--- src/rtl/trail_stack_pkg.sv ---
// Shared types for the assignment trail: sizing constants, entry layout, FSM states.
package trail_stack_pkg;

  localparam int MAX_VARS      = 16;
  localparam int MAX_VARS_BITS = 4;

  // One trail entry. flipped marks a decision whose other branch is already taken.
  typedef struct packed {
    logic [MAX_VARS_BITS-1:0] var_idx;
    logic                     val;
    logic                     is_dec;
    logic                     flipped;
    logic [MAX_VARS_BITS-1:0] dec_idx;
  } trail_entry;

  typedef enum logic [1:0] {
    IDLE  = 2'd0,
    POP   = 2'd1,
    UNSAT = 2'd2
  } bt_state_t;

endpackage

--- src/rtl/trail_mem.sv ---
// Register-array stack storage: one write port (append or in-place flip) and a
// combinational read of the current top-of-stack entry.
module trail_mem
  import trail_stack_pkg::*;
#(
  parameter int DEPTH = MAX_VARS,
  parameter int IDX_W = MAX_VARS_BITS
) (
  input  logic             clock,
  input  logic             i_we,
  input  logic [IDX_W-1:0] i_waddr,
  input  trail_entry       i_wdata,
  input  logic [IDX_W-1:0] i_raddr,
  output trail_entry       o_rdata
);

  trail_entry r_mem [DEPTH];

  // Entry storage carries no reset; only count decides which entries are live.
  always_ff @(posedge clock) begin
    if (i_we) begin
      r_mem[i_waddr] <= i_wdata;
    end
  end

  assign o_rdata = r_mem[i_raddr];

endmodule

--- src/rtl/trail_stack.sv ---
// Assignment trail and backtrack engine: records assignments in order and, on a
// conflict, unwinds to the most recent untried decision and flips it.
module trail_stack
  import trail_stack_pkg::*;
#(
  parameter int DEPTH = MAX_VARS,
  parameter int IDX_W = MAX_VARS_BITS
) (
  input  logic             clock,
  input  logic             reset,
  input  logic             push,
  input  logic [IDX_W-1:0] push_var_idx,
  input  logic             push_val,
  input  logic             push_is_dec,
  input  logic [IDX_W-1:0] push_dec_idx,
  input  logic             conflict,
  output logic             busy,
  output logic             unassign_valid,
  output logic [IDX_W-1:0] unassign_var_idx,
  output logic             back_write,
  output logic [IDX_W-1:0] back_dec_idx,
  output logic             flip_valid,
  output logic [IDX_W-1:0] flip_var_idx,
  output logic             flip_val,
  output logic             unsat,
  output logic             overflow,
  output logic [IDX_W:0]   count
);

  localparam logic [IDX_W:0] L_DEPTH = (IDX_W+1)'(DEPTH);
  localparam logic [IDX_W:0] L_ONE   = (IDX_W+1)'(1);

  bt_state_t        r_state, w_state_nxt;
  logic [IDX_W:0]   r_count;
  logic             r_busy, r_unassign_valid, r_back_write, r_flip_valid;
  logic             r_flip_val, r_unsat, r_overflow;
  logic [IDX_W-1:0] r_unassign_var_idx, r_back_dec_idx, r_flip_var_idx;

  trail_entry       w_top, w_wdata;
  logic             w_we;
  logic [IDX_W-1:0] w_waddr, w_top_idx;
  logic             w_push_ok, w_push_ovf, w_pop, w_flip, w_to_unsat;

  // When count is 0 this index wraps, but the top entry is not consulted then.
  assign w_top_idx = IDX_W'(r_count - L_ONE);

  trail_mem #(
    .DEPTH (DEPTH),
    .IDX_W (IDX_W)
  ) u_mem (
    .clock   (clock),
    .i_we    (w_we),
    .i_waddr (w_waddr),
    .i_wdata (w_wdata),
    .i_raddr (w_top_idx),
    .o_rdata (w_top)
  );

  // Next-state and per-cycle action decode for IDLE/POP/UNSAT.
  always_comb begin
    w_state_nxt = r_state;
    w_we        = 1'b0;
    w_waddr     = r_count[IDX_W-1:0];
    w_wdata     = '{var_idx: push_var_idx, val: push_val, is_dec: push_is_dec,
                    flipped: 1'b0, dec_idx: push_dec_idx};
    w_push_ok   = 1'b0;
    w_push_ovf  = 1'b0;
    w_pop       = 1'b0;
    w_flip      = 1'b0;
    w_to_unsat  = 1'b0;
    case (r_state)
      IDLE: begin
        // A push in the same cycle as a conflict lands first, so it is unwound too.
        if (push) begin
          if (r_count < L_DEPTH) begin
            w_push_ok = 1'b1;
            w_we      = 1'b1;
          end else begin
            w_push_ovf = 1'b1;
          end
        end
        if (conflict) begin
          w_state_nxt = POP;
        end
      end
      POP: begin
        if (r_count == '0) begin
          w_to_unsat  = 1'b1;
          w_state_nxt = UNSAT;
        end else if (w_top.is_dec && !w_top.flipped) begin
          w_flip          = 1'b1;
          w_we            = 1'b1;
          w_waddr         = w_top_idx;
          w_wdata         = w_top;
          w_wdata.val     = ~w_top.val;
          w_wdata.flipped = 1'b1;
          w_state_nxt     = IDLE;
        end else begin
          w_pop = 1'b1;
        end
      end
      UNSAT: begin
        w_state_nxt = UNSAT;
      end
      default: begin
        w_state_nxt = IDLE;
      end
    endcase
  end

  // State register; reset aborts any backtrack in progress.
  always_ff @(posedge clock or negedge reset) begin
    if (!reset) begin
      r_state <= IDLE;
    end else begin
      r_state <= w_state_nxt;
    end
  end

  // Registered counter, pulses, sticky flags and their payloads.
  always_ff @(posedge clock or negedge reset) begin
    if (!reset) begin
      r_count            <= '0;
      r_busy             <= 1'b0;
      r_unassign_valid   <= 1'b0;
      r_unassign_var_idx <= '0;
      r_back_write       <= 1'b0;
      r_back_dec_idx     <= '0;
      r_flip_valid       <= 1'b0;
      r_flip_var_idx     <= '0;
      r_flip_val         <= 1'b0;
      r_unsat            <= 1'b0;
      r_overflow         <= 1'b0;
    end else begin
      r_busy           <= (w_state_nxt != IDLE);
      r_unassign_valid <= w_pop;
      r_back_write     <= w_flip;
      r_flip_valid     <= w_flip;
      if (w_push_ok) begin
        r_count <= r_count + L_ONE;
      end else if (w_pop) begin
        r_count <= r_count - L_ONE;
      end
      if (w_pop) begin
        r_unassign_var_idx <= w_top.var_idx;
      end
      if (w_flip) begin
        r_back_dec_idx <= w_top.dec_idx;
        r_flip_var_idx <= w_top.var_idx;
        r_flip_val     <= ~w_top.val;
      end
      if (w_push_ovf) begin
        r_overflow <= 1'b1;
      end
      if (w_to_unsat) begin
        r_unsat <= 1'b1;
      end
    end
  end

  assign busy             = r_busy;
  assign unassign_valid   = r_unassign_valid;
  assign unassign_var_idx = r_unassign_var_idx;
  assign back_write       = r_back_write;
  assign back_dec_idx     = r_back_dec_idx;
  assign flip_valid       = r_flip_valid;
  assign flip_var_idx     = r_flip_var_idx;
  assign flip_val         = r_flip_val;
  assign unsat            = r_unsat;
  assign overflow         = r_overflow;
  assign count            = r_count;

endmodule

--- config.mk ---
export PLATFORM = asap7
export DESIGN_NAME = trail_stack
export DESIGN_NICKNAME = d
export VERILOG_FILES = /design/src/rtl/trail_stack_pkg.sv /design/src/rtl/trail_mem.sv /design/src/rtl/trail_stack.sv
export SDC_FILE = /design/constraint.sdc
export NUM_CORES = 1
export LEC_CHECK = 0
export BUFFER_PORTS_ARGS = -buffer_cell BUFx4_ASAP7_75t_R
export CAP_MARGIN = 25
export CORE_UTILIZATION = 52
export CORNER = BC
export DETAILED_ROUTE_END_ITERATION = 7
export HOLD_SLACK_MARGIN = 12.0
export PLACE_DENSITY = 0.77
export SYNTH_ARGS = -nofsm -noshare
export SYNTH_HDL_FRONTEND = slang
export SYNTH_SLANG_ARGS = --single-unit
--- constraint.sdc ---
# times in ps, capacitances in fF
create_clock -name clock -period 320 [get_ports clock]
set_input_delay 48 -clock clock [delete_from_list [all_inputs] [get_ports clock]]
set_output_delay 48 -clock clock [all_outputs]
set_load 0.5 [all_outputs]
# Yosys cells after proc, flatten, opt, wreduce, memory -nomap -nowiden
# Memories as Yosys holds them, arrays and structs flattened.
# Index checks and enable logic that the tools add are counted.
word_totals:
  register_bits: 25
  memories: 1
  out_inout_bits: 24
  ramBits: 176
mem_list:
  columns: ["name", "words", "width", "read_ports", "rd_clocked_by_memory_dff", "write_ports", "line_no", "text"]
  rows:
  - ["u_mem.r_mem", 16, 11, 1, 0, 1, "trail_mem.sv:17", "trail_entry r_mem [DEPTH];"]
classes:
  bitwise_logic: 1
  mux: 29
  add_sub_neg: 2
  eq_ne: 2
  magnitude_cmp: 1
  n_reduce_logical: 6
ops:
  columns: ["op", "n"]
  rows:
  - ["11-bit 2-to-1 mux", 3]
  - ["1-bit 2-to-1 mux", 16]
  - ["4-bit 2-to-1 mux", 3]
  - ["5-bit 2-to-1 mux", 2]
  - ["2-bit 2-to-1 mux", 3]
  - ["2-bit case mux with 3 select lines", 1]
  - ["5-bit by 1-bit adder with 5-bit output, second input constant", 1]
  - ["5-bit zero test", 1]
  - ["5-bit < comparator, second input constant", 1]
  - ["5-bit by 1-bit subtractor with 5-bit output, second input constant", 1]
  - ["2-bit nonzero test", 2]
  - ["2-bit by 1-bit == test with 1-bit output, second input constant", 1]
  - ["2-bit == test, second input constant", 1]
  - ["2-bit zero test", 1]
  - ["1-bit case mux with 2 select lines", 1]
  - ["1-bit logical AND", 1]
  - ["1-bit zero test", 1]
  - ["1-bit NOT", 1]

# Logic depth before layout (Yosys ltp)
# Gate-level depths: netlist (run 1).
# An unclocked memory read counts as a cell.
logic_depth:
  depth_word: 9
  depth_mapped: 14

# By module
# A second synthesis (run 1) with hierarchy kept.
hier_totals:
  cells_unflattened: 1084
  area_unflattened_um2: 142.024
by_module_without_submodules:
  columns: ["mod", "area_each_um2", "cells_each", "instances", "seq_area_each_um2"]
  rows:
  - ["trail_mem", 121.043, 933, 1, 51.322]
  - ["trail_stack", 20.981, 151, 1, 9.477]

# Least setup slack after synthesis (run 1)
# No wires, ideal clock.
synth_path:
  path_kind: "flip-flop to flip-flop"
  startpoint: "register r_count[0], in the netlist count[0]"
  endpoint: "memory u_mem.r_mem[1][6] in the netlist's numbering"
  setup_ps: 15.1
  arrival_time_ps: 281.0
  n_path_buf: 4
  path_stages_with_launch: 13
  required_time_ps: 304.9
  period_less_slack_ps: 296.1
  path_slack_ps: 23.9
  cell_sequence: "DFFASRHQNx1 -> BUFx6f -> OR2x2 -> BUFx6f -> OA22x2 -> AND4x1 -> OA33x2 -> OA211x2 -> OA211x2 -> BUFx6f -> NAND2x1 -> BUFx3 -> OA21x2"
synth_via:
  elab_chain_cells: 9
  word_cells_on_any_way: 20
  cone_classes: "1 x add/sub; 1 x order compare; 13 x mux; 1 x bitwise; 3 x reduce/logical; 1 x memory"
synth_rtl:
  columns: ["item", "line_no", "text"]
  rows:
  - ["start: declaration", "trail_stack.sv:34", "logic [IDX_W:0] r_count;"]
  - ["start signal: assignment", "trail_stack.sv:140", "r_count <= r_count + L_ONE;"]
  - ["start signal: assignment", "trail_stack.sv:142", "r_count <= r_count - L_ONE;"]
  - ["5-bit by 1-bit subtractor with 5-bit output", null, null]
  - ["memory 16 x 11 bit", null, null]
  - ["1-bit zero test", "trail_stack.sv:90", "end else if (w_top.is_dec && !w_top.flipped) begin"]
  - ["1-bit logical AND", "trail_stack.sv:90", null]
  - ["1-bit 2-to-1 mux", "trail_stack.sv:90", null]
  - ["1-bit 2-to-1 mux", "trail_stack.sv:87", "if (r_count == '0) begin"]
  - ["1-bit case mux with 2 select lines", "trail_stack.sv:71", "case (r_state)"]
  - ["1-bit 2-to-1 mux", "trail_mem.sv:21", "if (i_we) begin"]
  - ["1-bit 2-to-1 mux (not written as such)", "trail_mem.sv:22", "r_mem[i_waddr] <= i_wdata;"]
  - ["end: declaration", "trail_mem.sv:17", null]
# Several ways; a longest one is shown, not always the timed one.

# Worst setup path after layout (run 1)
layout_path:
  startpoint: "register r_count[1], in the netlist count[1]"
  endpoint: "memory u_mem.r_mem[0][9] in the netlist's numbering"
# The elaborated chain is that of the path after synthesis.

==> qor_table.md, run 1 <==
| Metric | Value |
|:---|:---|
| Data arrival at the endpoint of the critical path | 378 ps |
| Delay of the slowest cell on the worst path | 52 ps |
| Height of the die | 19.1 um |
| Total buffers and inverters traversed by the critical path | 5 |
| Detailed Routing Iterations Pass 1 | 4 |
| Path class of the lowest-slack min-delay path | in2reg |
| Number of port buffers | 37 |
| Required time at the endpoint of the critical path | 378 ps |
| ANT cells | 0 |
| Seq cells post-synth | 201 |
| GRT Max-Usage Layer | M2 |
| Initial Utilization | 0.524 |
| Max-cap check violation count | 0 |
| Wire length of the first global-routing pass | 5500 um |
| Most frequent cell on the critical path | BUFx3 |
| Number of top-level pins | 38 |
| Overall routing resource usage | 0.119 |
| Average wire length per cell after detail routing | 2.77 um |
| Number of nets at the end of the flow | 1,188 |
| Sum Neg Setup Slack | -0.0261 ps |
| Fin Clk Skew | 6.75 ps |
| Buffer cell driving the clock tree root | BUFx4 |
| Clock period minus worst slack | 320 ps |
| Maximum frequency from static timing analysis | 3.12 GHz |
| M4 demand-to-capacity share in global routing | 0.0278 |
| Total global routing overflow | 0 |
| Critical Setup Path Class | reg2reg |
| GP Congestion | 0.620 |
| M3 GRT Util | 0.237 |
| Area of the placeable core | 290 um2 |
| Critical Path, Cell by Cell | BUFx3 > INVx1 > BUFx4f > NAND2x1 > OA222x2 > AOI21x1 > OA21x2 > AO32x1 > BUFx6f > BUFx3 > AO21x1 > OAI21x1 |
| Top fanout value on the critical path | 25 |
| Most used DFF post-synth | DFFHQNx1 |
| Adder-Cell Fraction of Synth Area | 0 |
| Violated checks | setup timing |
| Final Routed Wirelength | 3650 um |
| Filler Cell Count | 1,374 |
| Share of the synthesized area in compound gates (AO/OA/AOI/OAI) | 0.399 |
| Clk pin slew, worst setup/hold paths | 12 ps |
| Number of endpoints failing setup at the final stage | 1 |
| Die area | 365 um2 |
| Synthesized netlist cell count | 1,063 |
| Worst slew margin relative to its limit | 0.656 |
| Synthesized area per cell | 0.143 um2 |
| Layout cell share with drive strength beyond 1 | 0.341 |
| Final critical-path share of the clock period | 1.00 |
| Sequential cell area | 60.8 um2 |
| Initial detailed-routing violation count | 319 |
| Floorplan die width | 19.1 um |
| RSZ-0062 raised after global routing | true |
| Slew at the pin closest to its max-slew limit | 110 ps |
| Largest delay share family, worst path | compound AO/OA/AOI/OAI gates |
| Slowest-stage cell, CP | DFFASRHQNx1 |
| H-tree levels | 1 |
| GRT M2 Usage | 0.293 |
| Final worst setup slack | -0.0261 ps |
| Total DRC errors in the routed layout | 0 |
| Multi-input gate area in the final layout | 77.3 um2 |
| Kind of start point of the critical path | flop |
| Number of global-route vias before repair | 9,833 |
| Synthesis warning total | 1 |
| Hold Vio Cnt, Final | 0 |
| Count of standard-cell rows | 63 |
| Skew-Pair Late Insertion Delay | 74 ps |
| Number of nets with antenna violations after detailed routing | 0 |
| Area share of xor/xnor cells in the synthesized design | 0.00978 |
| Area share of and/or/nand/nor cells after synthesis | 0.0982 |
| Sequential fraction of the synthesis area | 0.400 |
| DP HPWL | 2580 um |
| Total standard cell area after synthesis | 152 um2 |
| Main combinational cell family by area after synthesis | compound AO/OA/AOI/OAI gates |
| Pin count of the biggest net entering global routing | 47 |
| Yosys cell types | 46 |
| Synthesis-to-finish area growth | 12.1% |
| Sinks on the clock net | 201 |
| Share of synthesized registers carrying an async set or reset | 0.124 |
| Kind of end point of the critical path | flop |
| Outcome | complete, but fails checks |
| Maximum clock insertion buffer count | 3 |
| Routed vias/inst | 8.55 |
| Max-slew violation count | 0 |
| Total via count after detailed routing | 11,300 |
| Clock tree from TritonCTS | done |
| TritonCTS buffer count | 24 |
cell usage after synthesis (4+ instances only):
cell type    instances  area, um2
OA22x2              21       3.06
BUFx6f              15       2.19
AO221x1              9       1.31
INVx1               54       2.36
OA211x2             10       1.17
AND4x1              11       1.12
NAND2x1             27       2.36
AND4x2               4      0.467
OA31x2              16       3.50
AND2x2              39       3.41
BUFx12f              8       2.10
BUFx3               29       2.54
AO32x1              18       2.10
OA21x2              36       3.67
DFFASRHQNx1         25       9.48
OR2x2                8      0.700
OAI21x1            116       13.5
OR3x1               17       1.49
AO31x2              21       4.90
AO22x1              10       1.31
AND3x1              34       2.97
AO21x2               4      0.408
DFFHQNx1           176       51.3
BUFx2               60       4.37
OR4x1                6      0.612
XNOR2x2              6      0.962
OA222x2              8       1.40
AOI21x1             57       6.65
AO21x1             183       16.0
NOR2x1               5      0.437
metrics by stage:
| stage | setup WS [ps] | cells | cell area [um2] | hold slack, ps | utilization |
|---|---|---|---|---|---|
| after floorplan | 23.9 | 1087 | 153 | 31.1 | - |
| after global placement | -1.49 | 1260 | 162 | 35.9 | 0.559 |
| after CTS | 2.44 | 1310 | 170 | 12.9 | 0.584 |
| after detailed placement | -1.85 | 1260 | 162 | 35.5 | 0.559 |
| after global routing | -1.26 | 1318 | 171 | 14.2 | 0.588 |
| final | -0.0261 | 1318 | 171 | 16.1 | 0.588 |
routing by layer:
metal  wire length, um  part of all wire
M2                1290              0.35
M3                1770              0.48
M4                 510              0.14
M5                  83             0.023
M6                   3           0.00082
M7                   0                 0
placed cells by master (no fill, tap or decap), types with 10 or more instances in the layout:
cell	netlist	routed
AND2x2	39	38
AND3x1	34	33
AND4x1	11	11
AO21x1	183	182
AO22x1	10	10
AO31x2	21	21
AO32x1	18	18
AOI21x1	57	57
BUFx2	60	16
BUFx3	29	89
BUFx4	0	40
BUFx6f	15	42
BUFx8	0	27
DFFASRHQNx1	25	25
DFFHQNx1	176	176
INVx1	54	54
NAND2x1	27	27
OA211x2	10	10
OA21x2	36	36
OA22x2	21	21
OA31x2	16	16
OAI21x1	116	116
OR3x1	17	17
TIEHIx1	1	25
worst register-to-register path, stage by stage, from the launching register on:
cell	delay, ps
DFFASRHQNx1	52
BUFx3	21
INVx1	15
BUFx4f	23
NAND2x1	16
OA222x2	29
AOI21x1	13
OA21x2	24
AO32x1	29
BUFx6f	21
BUFx3	39
AO21x1	19
OAI21x1	6
state kept, by name (all words and copies together), names as in the netlist:
| name | flops |
|---|---|
| back_dec_idx | 4 |
| flip_var_idx | 4 |
| busy | 1 |
| r_state | 2 |
| unassign_var_idx | 4 |
| count | 5 |
| overflow | 1 |
| flip_val | 1 |
| flip_valid | 1 |
| unsat | 1 |
| unassign_valid | 1 |
| u_mem.r_mem | 176 |
path summary, 6_finish.rpt:
kind | startpoint | end | slack [ps] | cells after the start
worst min register to register | u_mem.r_mem[13][5]$_DFFE_PP_ | u_mem.r_mem[13][5]$_DFFE_PP_ | 36 | 1
min in group asynchronous | reset | back_dec_idx[2]$_DFFE_PN0P_ | 22 | 4
worst min-delay path | push_dec_idx[0] | u_mem.r_mem[1][0]$_DFFE_PP_ | 16 | 4
worst max-delay path | count[1]$_DFFE_PN0P_ | u_mem.r_mem[0][9]$_DFFE_PP_ | -0.03 | 12
max in group asynchronous | reset | count[2]$_DFFE_PN0P_ | 267 | 4
worst max register to register | count[1]$_DFFE_PN0P_ | u_mem.r_mem[0][9]$_DFFE_PP_ | -0.03 | 12
repair_timing:
| item | in CTS | in global routing |
|---|---|---|
| setup buffers | 1 | 7 |
| gates cloned | 0 | 0 |
| setup endpoints to repair | 25 | 120 |
| hold buffers | 5 | 1 |
| endpoints found under the hold margin | 28 | 4 |
| resized for setup | 2 | 8 |
| pin swaps | 0 | 7 |
area by class of cell:
| class | count | share of cell area |
|---|---|---|
| inverter | 57 | 0.0150 |
| multi-input combinational | 689 | 0.453 |
| tie | 25 | 0.00641 |
| clock buffer | 44 | 0.0397 |
| timing repair buffer | 176 | 0.108 |
| tap | 126 | 0.0215 |
| sequential | 201 | 0.356 |
cell families after synthesis:
| group | Yosys count |
|---|---|
| other | 1 |
| DFF | 201 |
| xor gates and xnor gates | 9 |
| AOI/OAI and AO/OA | 519 |
| and+or+nand+nor | 161 |
| buffers and inverters | 172 |
Power of run 1 is left out: the tool's default activity adds up to more than one toggle a clock period on the data nets, which glitch-free logic cannot reach.
==> inputs of run 2 (changes only) <==
--- a/config.mk
+++ b/config.mk
@@ -11,7 +11,8 @@
 export CORNER = BC
 export DETAILED_ROUTE_END_ITERATION = 7
 export HOLD_SLACK_MARGIN = 12.0
-export PLACE_DENSITY = 0.77
+export PLACE_DENSITY = 0.76
+export SLEW_MARGIN = 15
 export SYNTH_ARGS = -nofsm -noshare
 export SYNTH_HDL_FRONTEND = slang
 export SYNTH_SLANG_ARGS = --single-unit
==> run 2 against run 1 <==
  * The flow still finishes with violations (setup timing)
  * Sequential share of layout area fell by 0.33 points
  * Clock skew shrank 1.3 ps
  * Hold slack better by 3.5 ps
  * Final cell count rose by 1.1%
  * Design area increased by 0.92%
  * Die area did not move
  * Setup slack got worse by 0.64 ps
  * Clock-buffer cell count fell by 1
  * Highest routed layer unchanged
==> qor_table.md, run 2 (synthesis results as in run 1) <==
| Metric | Value | vs previous |
|:---|:---|:---|
| Average wire length per cell after detail routing | 2.81 um | +1.3% |
| Number of nets with antenna violations after detailed routing | 0 | unchanged |
| Routed vias/inst | 8.50 | -0.57% |
| Layout cell share with drive strength beyond 1 | 0.352 | +0.0107 |
| Total via count after detailed routing | 11,300 | +0.56% |
| Final critical-path share of the clock period | 1.00 | +0.00200 |
| Detailed Routing Iterations Pass 1 | 4 | unchanged |
| Total global routing overflow | 0 | unchanged |
| Overall routing resource usage | 0.119 | +0.000628 |
| Sinks on the clock net | 201 | unchanged |
| Die area | 365 um2 | unchanged |
| Number of port buffers | 37 | unchanged |
| Endpoint, Worst Hold | r_state[0]$_DFF_PN0_ |  |
| Data arrival at the endpoint of the critical path | 383 ps | +5 ps |
| Clock tree from TritonCTS | done |  |
| DP HPWL | 2620 um | +1.9% |
| Number of nets at the end of the flow | 1,203 | +1.3% |
| Wl on M2 | 1310 um | +1.2% |
| Most common cell after layout, fill and taps aside | AO21x1 |  |
| Slack of the worst reg-to-reg path | -0.7 ps | about the same |
| Count of standard-cell rows | 63 | unchanged |
| Synthesis-to-finish area growth | 13.2% |  |
| Maximum clock insertion buffer count | 3 | unchanged |
| Violated checks | setup timing |  |
| Buffer cell driving the clock tree root | BUFx4 |  |
| GP Congestion | 0.620 | -0.11% |
| Required time at the endpoint of the critical path | 382 ps | +4 ps |
| Number of global-route vias before repair | 9,943 | +1.1% |
| Wire length of the first global-routing pass | 5520 um | +0.36% |
| ANT cells | 0 | unchanged |
| Pre-CTS worst setup slack | -8.29 ps | -6.44 ps |
| Total DRC errors in the routed layout | 0 | unchanged |
| M3 Routed Length | 1830 um | +3.5% |
| Final Routed Wirelength | 3740 um | +2.5% |
| Height of the die | 19.1 um | unchanged |
| Kind of start point of the critical path | flop |  |
| RSZ-0062 raised after global routing | true |  |
| H-tree levels | 1 | unchanged |
| TritonCTS buffer count | 24 | unchanged |
| Max reg flops | 176 | unchanged |
| Outcome | complete, but fails checks |  |
| Max-slew violation count | 0 | unchanged |
| Clk pin slew, worst setup/hold paths | 12 ps | about the same |
| Floorplan die width | 19.1 um | unchanged |
| Path class of the lowest-slack min-delay path | in2reg |  |
| M4 wire length | 481 um | -5.7% |
| Fin Clk Skew | 5.42 ps | -1.34 ps |
| Slew at the pin closest to its max-slew limit | 133 ps | +23.4 ps |
| Beginning of the worst hold path | conflict |  |
| Tightest hold margin | 19.6 ps | +3.50 ps |
| Hold Vio Cnt, Final | 0 | unchanged |
| Max-cap check violation count | 0 | unchanged |
| Final worst setup slack | -0.666 ps | -0.640 ps |
| Number of endpoints failing setup at the final stage | 3 | +2 |
| Clock period minus worst slack | 321 ps | +0.640 ps |
| Maximum frequency from static timing analysis | 3.12 GHz | -0.20% |
| Critical Setup Path Class | reg2reg |  |
| Top fanout value on the critical path | 12 | -52% |
| Pin count of the biggest net entering global routing | 42 | -11% |
| Reg-to-reg critical path endpoint | u_mem.r_mem[14][6]$_DFFE_PP_ |  |
| Number of cells traversed by the worst register-to-register path | 12 | unchanged |
| Worst slew margin relative to its limit | 0.583 | -0.0732 |
| Kind of end point of the critical path | flop |  |
| Register ranked first by flip-flop count | u_mem.r_mem |  |
| Final core utilization | 0.593 | +0.00543 |
| Instance count along the most critical hold path | 4 | unchanged |
| Number of top-level pins | 38 | unchanged |
| Initial detailed-routing violation count | 332 | +4.1% |
| Area of the placeable core | 290 um2 | unchanged |
| Launching point of the worst reg2reg path | count[2]$_DFFE_PN0P_ |  |
| Skew-Pair Late Insertion Delay | 73 ps | about the same |
| Initial Utilization | 0.524 | unchanged |
| Commonest non-fill, non-tap cells in the layout | AO21x1 (180), DFFHQNx1 (176), OAI21x1 (116) |  |
run 2: worst max-delay path, stage by stage (launching register included):
cell         delay [ps]
DFFASRHQNx1          58
AND3x4               35
AO32x1               27
AO21x1               17
OA33x2               29
OA211x2              37
BUFx6f               18
NAND2x2              11
BUFx6f               15
INVx3                 5
OAI21x1              12
BUFx6f               17
OA21x2               20
run 2: worst max path at each step:
stage | from | to | slack [ps] | cells after the start
2_1_floorplan | count[0]$_DFFE_PN0P_ | u_mem.r_mem[1][6]$_DFFE_PP_ | 24 | 12
3_3_place_gp | count[0]$_DFFE_PN0P_ | u_mem.r_mem[9][6]$_DFFE_PP_ | -3 | 11
3_5_place_dp | count[0]$_DFFE_PN0P_ | u_mem.r_mem[2][6]$_DFFE_PP_ | -8 | 11
4_1_cts | count[0]$_DFFE_PN0P_ | u_mem.r_mem[14][7]$_DFFE_PP_ | 0.6 | 13
5_1_grt | count[2]$_DFFE_PN0P_ | u_mem.r_mem[14][6]$_DFFE_PP_ | -3 | 12
6_report | count[2]$_DFFE_PN0P_ | u_mem.r_mem[14][6]$_DFFE_PP_ | -0.7 | 12
run 2: layer usage:
metal / vias up / track usage / share of wire
M3: 907 / 0.241 / 0.49
M5: 2 / 0.0271 / 0.034
M1: 4052 / - / -
M7: - / 0 / 0
M6: 0 / 0 / 0.00053
M4: 120 / 0.0287 / 0.13
M2: 6255 / 0.283 / 0.35
run 2: repair_timing:
action | 4_1_cts | 5_1_grt
pin swaps | 1 | 20
setup buffers | 3 | 13
endpoints found under the hold margin | 28 | 0
hold buffers | 6 | 0
endpoints found under the setup margin | 78 | 129
cloned | 0 | 8
resized for setup | 4 | 33
run 2: final cells by class:
class                   count  area (um2)
well taps                 126        3.67
tie cells                  25        1.09
repair buffers            189        19.8
clock inverters             1      0.0729
inverters                  57        2.58
clock buffers              43        6.37
fillers                  1385         118
flip-flops and latches    201        60.8
multi-input cells         691        77.8
run 2: stage by stage:
stage / std cells / TNS [ps] / cell area (um2)
floorplan: 1087 / 0 / 153
global placement: 1260 / -70.1 / 162
detailed placement: 1260 / -344 / 162
CTS: 1313 / 0 / 169
global route: 1333 / -14.4 / 172
finish: 1333 / -1.06 / 172
Power of run 2 is left out for the same reason.
==> inputs of run 3 (changes only) <==
--- a/config.mk
+++ b/config.mk
@@ -7,11 +7,11 @@
 export LEC_CHECK = 0
 export BUFFER_PORTS_ARGS = -buffer_cell BUFx4_ASAP7_75t_R
 export CAP_MARGIN = 25
-export CORE_UTILIZATION = 52
+export CORE_UTILIZATION = 60
 export CORNER = BC
 export DETAILED_ROUTE_END_ITERATION = 7
 export HOLD_SLACK_MARGIN = 12.0
-export PLACE_DENSITY = 0.76
+export PLACE_DENSITY = 0.85
 export SLEW_MARGIN = 15
 export SYNTH_ARGS = -nofsm -noshare
 export SYNTH_HDL_FRONTEND = slang
==> run 3 against run 2 <==
  * The run now ends clean
  * First-iteration DRC count up 10%
  * Non-clock buffer count down 15
  * Register-to-register slack better by 2 ps
  * Routed wire length down 2.8%
  * Clock skew down 0.19 ps
  * Clock-buffer cell count down 9
  * Final cell count down 2.6%
  * Maximum frequency up 0.49%
  * Core utilization up 8.6 points
  * Critical path type unchanged
==> qor_table.md, run 3 (synthesis results as in run 1) <==
| Metric | Value | vs previous |
|:---|:---|:---|
| Maximum frequency from static timing analysis | 3.13 GHz | +0.49% |
| Count of standard-cell rows | 58 | -7.9% |
| Critical Setup Path Class | reg2reg |  |
| Maximum clock insertion buffer count | 3 | unchanged |
| Skew-Pair Late Insertion Delay | 72 ps | about the same |
| Kind of end point of the critical path | flop |  |
| TritonCTS buffer count | 23 | -4.2% |
| Commonest non-fill, non-tap cells in the layout | AO21x1 (180), DFFHQNx1 (176), OAI21x1 (116) |  |
| Sequential cell area | 60.8 um2 | unchanged |
| Path class of the lowest-slack min-delay path | in2reg |  |
| Height of the die | 17.9 um | -6.2% |
| Initial detailed-routing violation count | 366 | +10% |
| Total global routing overflow | 0 | unchanged |
| Multi-input gate area in the final layout | 77.3 um2 | -0.56% |
| Layout cell share with drive strength beyond 1 | 0.336 | -0.0162 |
| Launching point of the worst reg2reg path | count[0]$_DFFE_PN0P_ |  |
| Most frequent cell on the critical path | BUFx6f |  |
| Area of the placeable core | 249 um2 | -14% |
| Kind of start point of the critical path | flop |  |
| Max-cap check violation count | 0 | unchanged |
| Number of endpoints failing setup at the final stage | 0 | -3 |
| Number of nets with antenna violations after detailed routing | 0 | unchanged |
| Required time at the endpoint of the critical path | 379 ps | -3 ps |
| Filler Cell Count | 1,106 | -20% |
| Slowest-stage cell, CP | DFFASRHQNx1 |  |
| Final critical-path share of the clock period | 0.997 | -0.00489 |
| Beginning of the worst hold path | push |  |
| Wire length of the first global-routing pass | 5450 um | -1.2% |
| Data arrival at the endpoint of the critical path | 378 ps | -5 ps |
| Number of top-level pins | 38 | unchanged |
| Detailed Routing Iterations Pass 1 | 4 | unchanged |
| Total DRC errors in the routed layout | 0 | unchanged |
| Clk pin slew, worst setup/hold paths | 12 ps | about the same |
| Pin count of the biggest net entering global routing | 48 | +14% |
| Outcome | complete, no violations |  |
| ANT cells | 0 | unchanged |
| Register ranked first by flip-flop count | u_mem.r_mem |  |
| Worst slew margin relative to its limit | 0.505 | -0.0776 |
| Floorplan die width | 17.9 um | -6.2% |
| Critical Path, Cell by Cell | BUFx6f > BUFx3 > NAND2x1 > AND2x4 > OA222x2 > AOI21x1 > OA21x2 > AO32x1 > BUFx6f > BUFx6f > AO21x1 > OAI21x1 |  |
| GP Congestion | 0.661 | +6.6% |
| Number of port buffers | 37 | unchanged |
| Delay of the slowest cell on the worst path | 54 ps | -4 ps |
| Number of logic stages on the critical path including buffering | 12 | unchanged |
| Clock tree from TritonCTS | done |  |
| Average wire length per cell after detail routing | 2.80 um | -0.18% |
| Routed vias/inst | 8.71 | +2.5% |
| Instance count along the most critical hold path | 4 | unchanged |
| Max-slew violation count | 0 | unchanged |
| Most common cell after layout, fill and taps aside | AO21x1 |  |
| Total buffers and inverters traversed by the critical path | 4 | unchanged |
| Sinks on the clock net | 201 | unchanged |
| Buffer cell driving the clock tree root | BUFx4 |  |
| Critical Path Start | count[0]$_DFFE_PN0P_ |  |
| DP HPWL | 2570 um | -2.1% |
| Max reg flops | 176 | unchanged |
| Total via count after detailed routing | 11,300 | -0.22% |
| Number of nets at the end of the flow | 1,185 | -1.5% |
| Die area | 321 um2 | -12% |
| Top fanout value on the critical path | 16 | +4 |
| Synthesis-to-finish area growth | 11.1% |  |
| Fin Clk Skew | 5.23 ps | -0.191 ps |
| H-tree levels | 1 | unchanged |
| Final Routed Wirelength | 3640 um | -2.8% |
| Initial Utilization | 0.612 | +0.0878 |
| Final core utilization | 0.679 | +0.0863 |
| Number of global-route vias before repair | 9,779 | -1.6% |
| Clock period minus worst slack | 319 ps | -1.56 ps |
| Number of cells traversed by the worst register-to-register path | 12 | unchanged |
| Overall routing resource usage | 0.133 | +0.0133 |
| Largest delay share family, worst path | compound AO/OA/AOI/OAI gates |  |
| Slew at the pin closest to its max-slew limit | 158 ps | +24.8 ps |
| Hold Vio Cnt, Final | 0 | unchanged |
-- run 3: final cells by class --
cell class              instances  share of cell area
clock inverters                 2            0.000863
multi-input cells             689               0.458
flip-flops and latches        201               0.360
inverters                      57              0.0152
tie cells                      25             0.00647
clock buffers                  34              0.0288
well taps                     116              0.0200
repair buffers                174               0.111
-- run 3: final timing paths --
check / endpoint / slack [ps]
min: count[4]$_DFFE_PN0P_ / 13
min reg2reg: u_mem.r_mem[12][5]$_DFFE_PP_ / 36
max in group asynchronous: r_state[1]$_DFF_PN0_ / 278
max reg2reg: u_mem.r_mem[6][0]$_DFFE_PP_ / 0.9
min in group asynchronous: back_dec_idx[1]$_DFFE_PN0P_ / 15
max: u_mem.r_mem[6][0]$_DFFE_PP_ / 0.9
-- run 3: timing repair --
item | in CTS | in global routing
setup endpoints to repair | 2 | 117
pin swaps | 1 | 8
hold buffers | 4 | 0
endpoints found under the hold margin | 27 | 0
gates cloned | 0 | 1
gates resized for setup | 0 | 13
setup buffers | 2 | 10
-- run 3: tightest hold or removal path, stage by stage --
cell and delay (ps):
BUFx4 16, NAND2x1 8, AO22x1 17, AOI21x1 7
-- run 3: per-layer routing --
metal | routed length, um | part of all wire | GRT usage
M7 | 0 | 0 | 0
M6 | 9 | 0.0025 | 0
M5 | 92 | 0.025 | 0.0219
M4 | 594 | 0.16 | 0.0340
M3 | 1810 | 0.50 | 0.272
M2 | 1140 | 0.31 | 0.318
-- run 3: per-stage QoR --
stage | cell area [um2] | TNS [ps] | hold slack, ps | cells | worst slack, ps
global placement | 162 | 0 | 35.4 | 1245 | 1.59
global route | 169 | -7.21 | 12.1 | 1298 | -1.30
floorplan | 153 | 0 | 31.1 | 1087 | 23.9
CTS | 167 | 0 | 12.0 | 1287 | 1.05
detailed placement | 162 | -31.0 | 35.5 | 1245 | -2.80
finish | 169 | 0 | 13.4 | 1298 | 0.897
Power of run 3 is left out for the same reason.
